--- src/rtl/interrupt_ctrl_if.sv ---
// Register-write / request / presentation bundle for interrupt_ctrl.
// master drives requests, writes and ack; slave (the controller) returns state.
interface interrupt_ctrl_if #(
  parameter int NUM_CH = 8,
  parameter int ID_W   = 3
);
  logic [NUM_CH-1:0] irq_src;
  logic              wr_en;
  logic [1:0]        wr_addr;
  logic [NUM_CH-1:0] wr_data;
  logic              ack;
  logic              irq;
  logic [ID_W-1:0]   irq_id;
  logic [NUM_CH-1:0] pending;
  logic [NUM_CH-1:0] enable;

  modport master (
    output irq_src, wr_en, wr_addr, wr_data, ack,
    input  irq, irq_id, pending, enable
  );

  modport slave (
    input  irq_src, wr_en, wr_addr, wr_data, ack,
    output irq, irq_id, pending, enable
  );
endinterface

--- src/rtl/interrupt_ctrl.sv ---
// Fixed-priority interrupt controller: sticky pending, enable mask, IDLE/ASSERT/GAP presentation.
// Define INTR_EDGE_DETECT_EN for rising-edge source events; default treats sources as level.
module interrupt_ctrl #(
  parameter int NUM_CH = 8,
  parameter int ID_W   = $clog2(NUM_CH)
) (
  input  logic              clk,
  input  logic              rst,
  interrupt_ctrl_if.slave   bus
);

  typedef enum logic [1:0] {
    S_IDLE   = 2'd0,
    S_ASSERT = 2'd1,
    S_GAP    = 2'd2
  } state_t;

  localparam logic [1:0] A_ENABLE = 2'd0;
  localparam logic [1:0] A_SET    = 2'd1;
  localparam logic [1:0] A_CLEAR  = 2'd2;

  state_t            r_state;
  state_t            w_state_nx;
  logic              r_irq;
  logic              w_irq_nx;
  logic [ID_W-1:0]   r_irq_id;
  logic [ID_W-1:0]   w_id_nx;
  logic [NUM_CH-1:0] r_pending;
  logic [NUM_CH-1:0] r_enable;
  logic [NUM_CH-1:0] w_event;
  logic [NUM_CH-1:0] w_set;
  logic [NUM_CH-1:0] w_clr;
  logic [NUM_CH-1:0] w_ack_mask;
  logic [NUM_CH-1:0] w_pend_nx;
  logic [NUM_CH-1:0] w_en_nx;
  logic [NUM_CH-1:0] w_cand_vec;
  logic [ID_W-1:0]   w_cand_id;
  logic              w_cand_vld;
  logic              w_ack_acc;
  logic              w_keep;

`ifdef INTR_EDGE_DETECT_EN
  logic [NUM_CH-1:0] r_src_q;

  always_ff @(posedge clk or posedge rst) begin
    if (rst) r_src_q <= '0;
    else     r_src_q <= bus.irq_src;
  end

  assign w_event = bus.irq_src & ~r_src_q;
`else
  assign w_event = bus.irq_src;
`endif

  // Ack only counts while an interrupt is actually being presented.
  assign w_ack_acc  = (r_state == S_ASSERT) && bus.ack;
  assign w_ack_mask = {{(NUM_CH-1){1'b0}}, 1'b1} << r_irq_id;

  assign w_set = w_event
               | ((bus.wr_en && bus.wr_addr == A_SET) ? bus.wr_data : '0);
  assign w_clr = ((bus.wr_en && bus.wr_addr == A_CLEAR) ? bus.wr_data : '0)
               | (w_ack_acc ? w_ack_mask : '0);

  // Set is applied after clear so a coincident event is never lost.
  assign w_pend_nx = (r_pending & ~w_clr) | w_set;
  assign w_en_nx   = (bus.wr_en && bus.wr_addr == A_ENABLE) ? bus.wr_data : r_enable;

  assign w_cand_vec = r_pending & r_enable;
  assign w_keep     = w_pend_nx[r_irq_id] & w_en_nx[r_irq_id];

  always_comb begin
    w_cand_id  = '0;
    w_cand_vld = 1'b0;
    for (int i = NUM_CH - 1; i >= 0; i--) begin
      if (w_cand_vec[i]) begin
        w_cand_id  = ID_W'(i);
        w_cand_vld = 1'b1;
      end
    end
  end

  always_ff @(posedge clk or posedge rst) begin
    if (rst) begin
      r_pending <= '0;
      r_enable  <= '0;
    end else begin
      r_pending <= w_pend_nx;
      r_enable  <= w_en_nx;
    end
  end

  // Revocation looks at next-cycle pending/enable so irq drops on the edge that removes it.
  always_comb begin
    w_state_nx = r_state;
    w_irq_nx   = 1'b0;
    w_id_nx    = r_irq_id;
    case (r_state)
      S_IDLE: begin
        if (w_cand_vld) begin
          w_state_nx = S_ASSERT;
          w_irq_nx   = 1'b1;
          w_id_nx    = w_cand_id;
        end
      end
      S_ASSERT: begin
        if (bus.ack) begin
          w_state_nx = S_GAP;
        end else if (!w_keep) begin
          w_state_nx = S_IDLE;
        end else begin
          w_irq_nx   = 1'b1;
        end
      end
      S_GAP: begin
        w_state_nx = S_IDLE;
      end
      default: begin
        w_state_nx = S_IDLE;
      end
    endcase
  end

  always_ff @(posedge clk or posedge rst) begin
    if (rst) begin
      r_state  <= S_IDLE;
      r_irq    <= 1'b0;
      r_irq_id <= '0;
    end else begin
      r_state  <= w_state_nx;
      r_irq    <= w_irq_nx;
      r_irq_id <= w_id_nx;
    end
  end

  assign bus.irq     = r_irq;
  assign bus.irq_id  = r_irq_id;
  assign bus.pending = r_pending;
  assign bus.enable  = r_enable;

endmodule

--- src/flat_wrapper.sv ---
// flat-port wrapper written by rule: the top's interface ports become plain ports
module interrupt_ctrl_flat 
#(
  parameter int NUM_CH = 8,
  parameter int ID_W   = $clog2(NUM_CH)
)
  (clk, rst, bus_irq_src, bus_wr_en, bus_wr_addr, bus_wr_data, bus_ack, bus_irq, bus_irq_id, bus_pending, bus_enable);
  interrupt_ctrl_if #(.NUM_CH(NUM_CH), .ID_W(ID_W)) bus_i ();
  input  logic clk;
  input  logic rst;
  input wire logic [$bits(bus_i.irq_src)-1:0] bus_irq_src;
  input wire logic [$bits(bus_i.wr_en)-1:0] bus_wr_en;
  input wire logic [$bits(bus_i.wr_addr)-1:0] bus_wr_addr;
  input wire logic [$bits(bus_i.wr_data)-1:0] bus_wr_data;
  input wire logic [$bits(bus_i.ack)-1:0] bus_ack;
  output wire logic [$bits(bus_i.irq)-1:0] bus_irq;
  output wire logic [$bits(bus_i.irq_id)-1:0] bus_irq_id;
  output wire logic [$bits(bus_i.pending)-1:0] bus_pending;
  output wire logic [$bits(bus_i.enable)-1:0] bus_enable;
  assign bus_i.irq_src = bus_irq_src;
  assign bus_i.wr_en = bus_wr_en;
  assign bus_i.wr_addr = bus_wr_addr;
  assign bus_i.wr_data = bus_wr_data;
  assign bus_i.ack = bus_ack;
  assign bus_irq = bus_i.irq;
  assign bus_irq_id = bus_i.irq_id;
  assign bus_pending = bus_i.pending;
  assign bus_enable = bus_i.enable;
  interrupt_ctrl #(.NUM_CH(NUM_CH), .ID_W(ID_W)) u_core (.clk(clk), .rst(rst), .bus(bus_i));
endmodule
--- config.mk ---
export PLATFORM = asap7
export DESIGN_NAME = interrupt_ctrl_flat
export DESIGN_NICKNAME = d
export VERILOG_FILES = /design/src/rtl/interrupt_ctrl_if.sv /design/src/rtl/interrupt_ctrl.sv /design/src/flat_wrapper.sv
export SDC_FILE = /design/constraint.sdc
export NUM_CORES = 1
export LEC_CHECK = 0
export CAP_MARGIN = 20
export CORE_ASPECT_RATIO = 1.25
export CORE_MARGIN = 2.5
export CORE_UTILIZATION = 65
export CORNER = WC
export DETAILED_ROUTE_END_ITERATION = 12
export DONT_BUFFER_PORTS = 1
export PLACE_DENSITY_LB_ADDON = 0.12
export SYNTH_ARGS = -nofsm -noshare
export SYNTH_HDL_FRONTEND = slang
export SYNTH_SLANG_ARGS = --single-unit
--- constraint.sdc ---
# times in ps, capacitances in fF
create_clock -name clk -period 1000 [get_ports clk]
set_input_delay 50 -clock clk [delete_from_list [all_inputs] [get_ports clk]]
set_output_delay 50 -clock clk [all_outputs]
set_load 1 [all_outputs]
### Word level (Yosys, flattened, before mapping)

Cells that the tools add are included.
W data, S select, Z words.

* flip-flop bits (word level): 22
* output and inout port bits: 20

* $lt $le $gt $ge: 1
* equality and inequality tests: 5
* shift operators: 1
* muxes and demuxes: 32
* bitwise operators: 7
* reduce and logical (&&, ||, !) cells: 8

Operators by type and width (number)
* $mux W8: 4
* $mux W3: 8
* $or A8 B8 Y8: 3
* $and A8 B8 Y8: 2
* $mux W1: 13
* $not A8 Y8: 1
* $shl A1 B3 Y8 const A: 1
* $bmux W1 S3: 2
* $mux W2: 3
* $eq A2 B1 Y1 const B: 2
* $logic_and A1 B1 Y1: 4
* $logic_not A2 Y1: 2
* $lt A3 B4 Y1 const B: 1
* $pmux W2 S2: 1
* $reduce_and A2 Y1: 2
* $ne A3 B3 Y1 const B: 1
* $eq A2 B2 Y1 const B: 1
* $ne A2 B1 Y1 const B: 1
* $pmux W1 S2: 1
* $and A1 B1 Y1: 1

### Longest topological paths before layout

* depth in word-level cells: 13
* depth in mapped cells: 9

### Least setup slack after synthesis

OpenSTA, ideal clock, no wires.

* path type: flip-flop to flip-flop
* start: reg u_core.r_irq_id[1] (netlist: u_core.bus.irq_id[1])
* end: reg u_core.r_irq (netlist: u_core.bus.irq)
* library setup time: 33.9 ps
* arrival time: 371.1 ps
* required time: 966.1 ps
* setup slack: 595.0 ps
* cell stages (with the launch flop): 7
* clock period less this slack: 405.0 ps
* cell sequence: DFFASRHQNx1 > BUFx2 > OA211x2 > AO221x1 > OA22x2 > OAI22x1 > AO21x2

* longest elaborated chain between the ends: 12

Ends and longest elaborated chain
* from (decl): RTL line interrupt_ctrl.sv:26 `logic [ID_W-1:0] r_irq_id;`
* from (signal assigned): RTL line interrupt_ctrl.sv:131 `r_irq_id <= w_id_nx;`
* $shl A1 B3 Y8: RTL line interrupt_ctrl.sv:57 `assign w_ack_mask = {{(NUM_CH-1){1'b0}}, 1'b1} << r_irq_id;`
* $mux W8: RTL line interrupt_ctrl.sv:62 `| (w_ack_acc ? w_ack_mask : '0);`
* $or A8 B8 Y8: RTL line interrupt_ctrl.sv:62
* $not A8 Y8: RTL line interrupt_ctrl.sv:65 `assign w_pend_nx = (r_pending & ~w_clr) | w_set;`
* $and A8 B8 Y8: RTL line interrupt_ctrl.sv:65
* $or A8 B8 Y8: RTL line interrupt_ctrl.sv:65
* $bmux W1 S3: RTL line interrupt_ctrl.sv:69 `assign w_keep = w_pend_nx[r_irq_id] & w_en_nx[r_irq_id];`
* $mux W1 (not written as such): RTL line interrupt_ctrl.sv:69
* $and A1 B1 Y1 (*): RTL line interrupt_ctrl.sv:69
* $mux W1 (*): RTL line interrupt_ctrl.sv:108 `end else if (!w_keep) begin`
* $mux W1 (*): RTL line interrupt_ctrl.sv:106 `if (bus.ack) begin`
* $pmux W1 S2 (*): RTL line interrupt_ctrl.sv:97 `case (r_state)`
* via u_core.w_irq_nx: RTL line interrupt_ctrl.sv:25 `logic w_irq_nx;`
* to (signal assigned): RTL line interrupt_ctrl.sv:130 `r_irq <= w_irq_nx;`
* to (decl): RTL line interrupt_ctrl.sv:24 `logic r_irq;`

Mark *: on every way through the listed nets, which the timed path passes. The rest lies on a longest branch. The select of a mux whose other input is x is not followed.
A chain may end at the register's enable or synchronous reset.

### Final worst setup path

* start: reg u_core.r_irq_id[1] (netlist: u_core.bus.irq_id[1])
* end: reg u_core.r_state[0]

* longest elaborated chain between the ends: 11

Ends and longest elaborated chain
* $shl A1 B3 Y8: RTL line interrupt_ctrl.sv:57
* $mux W8: RTL line interrupt_ctrl.sv:62
* $or A8 B8 Y8: RTL line interrupt_ctrl.sv:62
* $not A8 Y8: RTL line interrupt_ctrl.sv:65
* $and A8 B8 Y8: RTL line interrupt_ctrl.sv:65
* $or A8 B8 Y8: RTL line interrupt_ctrl.sv:65
* $bmux W1 S3: RTL line interrupt_ctrl.sv:69
* $mux W1 (not written as such): RTL line interrupt_ctrl.sv:69
* $and A1 B1 Y1 (*): RTL line interrupt_ctrl.sv:69
* $ne A3 B3 Y1 (no line) (*)
* $reduce_and A2 Y1 (no line) (*)
* to (signal assigned): RTL line interrupt_ctrl.sv:129 `r_state <= w_state_nx;`
* to (decl): RTL line interrupt_ctrl.sv:22 `state_t r_state;`

Every way passes the cells marked *; elsewhere a longest branch is shown, timed or not. The select of a mux whose other input is x is not followed.

==> metrics.cfg <==
[outcome]
outcome = completed

[floorplanning]
dieArea_um2 = 123.1
pin_count = 42
core_um2 = 34.64
die_h_um = 11.80
num_rows = 24
die_w_um = 10.44
initial_core_util = 0.6932

[final_layout]
regArea_um2 = 8.340
filler_cell_count = 191
drive_gt1_frac = 0.2716
layout.nets = 255
multi_input_area_um2 = 12.98
area_growth_pct = 14.94
diodes = 0

[grt]
grt.total_usage = 0.06206
grt_remaining_overflow = 0
grt_max_degree = 23
grt_pass1_wl_um = 978
grt_pass1_vias = 1928

[route]
drt-initial-drc-count = 76
drc = 0
wl_m4_um = 89
wl_m2_um = 171
via_count = 2030
postRouteAntennaNets = 0
first_pass_iters = 4
wire_per_inst_um = 2.293
dr_wl_m3_um = 342
vias_per_cell = 7.250
routed_wl_um = 642

[synthesis]
synth_warnings = 1
synthesis.area_um2 = 24.01
synth.distinct_cells = 32
synth_area_leaders = DFFASRHQNx1 35%, INVx1 6.0%, AO21x1 4.7%, AND4x1 4.7%, AND2x2 4.0%
synth_top_area_cell = DFFASRHQNx1
yosysSeqAreaShare = 0.3473
ys_ff_latch = 22
synth_top_area_share = 0.3473
avgSynthCellArea_um2 = 0.1271
syn_inst = 189

[worst_setup_path]
worstSetupStartpointType = register
end_kind = register
crit_chain = INVx2, NOR2x1, OA21x2, OR5x1, OA21x2, OAI22x1, AO21x2
max_stage_delay_ps = 168
crit_type = reg2reg
r2r_start = u_core.bus.irq_id[1]
crit_fanout = 14
crit_path_frequent_cell = OA21x2
critPathArrivalTime_ps = 539
crit_required_ps = 1057
startpoint = u_core.bus.irq_id[1]
slowest_stage = DFFASRHQNx1

[power_and_ir_drop]
sw_frac_of_total = 0.4387
powerDensity_nw_per_um2 = 3394
seqPwrFrac = 0.358
p_int_w = 0.00005234
p_leak_nw = 236.4
power_frac_comb = 0.541
total_power_w = 0.00009366
p_clk_frac = 0.101
p_switching_w = 0.00004108
peakVddDrop_mv = 1.752

[clocking]
cts_buffers = 3
cts_resized = 0
clk_pin_slew_ps = 63
clock_latency_ps = 74
cts_tree = built
clock-sinks = 22
cts_root_buf = BUFx2
htree_levels = 1
cts_max_path_buffers = 2

[timing]
tightest_slew_ps = 173.9
max_slew_margin = 0.4565
hold_ws_ps = 4.842
finalSetupViolations = 0
final-max-slew-violation-count = 0
final_hold_viol_count = 0
timing.final.crit_share = 0.4822
setup_tns_ps = 0
setup_slack_ps = 517.8
period_needed_ps = 482.2
clock-skew-final_ps = 7.418
rsz0062_at_grt = false
fmax_mhz = 2074

[min_path]
min_from = bus_irq_src[0]
hp-class = in2reg

[job]
drv_cap = 0

[place]
portBuffers = 0
hpwl_um = 510.1
dp_slack_ps = 521.8
gp_congestion = 0.5061

## cells by family (layout without fill, tap and decap cells)
group	count (synthesis)	in the layout	synth area share
and+or+nand+nor	62	62	0.2386
AOI/OAI and AO/OA	59	59	0.3018
buffers and inverters	45	67	0.1105
DFF	22	22	0.3473
other	1	22	0.001821
## worst paths after layout
| path | endpoint | slack, ps | cells past startpoint |
|---|---|---|---|
| setup / recovery | u_core.r_state[0] | 518 | 7 |
| hold / removal | u_core.bus.pending[0] | 5 | 2 |
| setup reg to reg | u_core.r_state[0] | 518 | 7 |
| hold reg to reg | u_core.bus.enable[0] | 92 | 1 |
| max in group asynchronous | u_core.bus.pending[7] | 935 | 3 |
| min in group asynchronous | u_core.bus.irq_id[1] | 23 | 3 |
## state kept, by name, indices dropped and copies added, names as in the netlist
register / flops
u_core.bus.enable: 8
u_core.bus.pending: 8
u_core.bus.irq_id: 3
u_core.r_state: 2
u_core.bus.irq: 1
## cells in the mapped netlist
library cell / number
BUFx2: 2
OA22x2: 2
INVx2: 1
INVx3: 1
OA21x2: 4
DFFASRHQNx1: 22
INVx1: 33
OAI22x1: 3
AOI21x1: 6
OR2x2: 5
NAND2x1: 10
AND4x1: 11
AO32x1: 1
AND3x1: 9
AO22x1: 1
AO21x1: 13
OR3x1: 3
OR4x1: 4
AOI221x1: 2
OR5x1: 3
OA211x2: 5
AO21x2: 2
BUFx6f: 4
TIEHIx1: 1
BUFx3: 3
INVx4: 1
AOI22x1: 2
OAI21x1: 8
AO221x1: 5
NOR2x1: 6
AOI211x1: 5
AND2x2: 11
## worst max-delay path: cells and delay by family, from the launching register on
family          cells  cell delay, ps
compound gates      4             129
buf+inv             1              64
flops               1             168
simple gates        2             100
## timing repair
item                      in CTS  in global routing
hold endpoints to repair      29                  2
hold buffers                  24                  2
setup buffers                  0                  0
## per-stage QoR
step                cell area (um^2)  cells  utilization
finish                         27.60    280       0.7967
CTS                            27.45    278       0.7925
global route                   27.60    280       0.7967
global placement               25.41    250       0.7336
floorplan                      24.93    210            -
detailed placement             25.41    250       0.7336
## area by class of cell
type / instances / share of cell area
clock buffers: 3 / 0.007924
clock inverters: 1 / 0.002641
inverters: 36 / 0.06022
multi-input cells: 121 / 0.4702
flip-flops and latches: 22 / 0.3022
well taps: 48 / 0.05071
tie cells: 22 / 0.03487
repair buffers: 27 / 0.07132
## cell usage in the layout (no fill, tap or decap), types with 2 or more instances in the layout
master | Yosys | routed
INVx1 | 33 | 33
BUFx2 | 2 | 30
DFFASRHQNx1 | 22 | 22
TIEHIx1 | 1 | 22
AO21x1 | 13 | 13
AND2x2 | 11 | 11
AND4x1 | 11 | 11
NAND2x1 | 10 | 10
AND3x1 | 9 | 9
OAI21x1 | 8 | 8
AOI21x1 | 6 | 6
NOR2x1 | 6 | 6
AOI211x1 | 5 | 5
OR2x2 | 5 | 5
OA211x2 | 5 | 5
AO221x1 | 5 | 5
OA21x2 | 4 | 4
OR4x1 | 4 | 4
OR5x1 | 3 | 3
OR3x1 | 3 | 3
OAI22x1 | 3 | 3
AOI22x1 | 2 | 2
INVx3 | 1 | 2
OA22x2 | 2 | 2
AO21x2 | 2 | 2
AOI221x1 | 2 | 2
## routing by layer
| metal | share of wire | GRT usage |
|---|---|---|
| M2 | 0.27 | 0.1092 |
| M6 | 0 | 0 |
| M5 | 0.061 | 0.02685 |
| M4 | 0.14 | 0.02610 |
| M7 | 0 | 0 |
| M3 | 0.53 | 0.1378 |
## power by group through the flow
stage	clock (W)	combinational, W	sequential, W
after global routing	0.0000101	0.0000530	0.0000341
after CTS	0.00000933	0.0000503	0.0000335
after global placement	0	0.0000477	0.0000340
after detailed placement	0	0.0000484	0.0000341
after floorplan	0	0.0000490	0.0000297
final	0.00000945	0.0000506	0.0000336
Power figures use the tool's default switching activity.
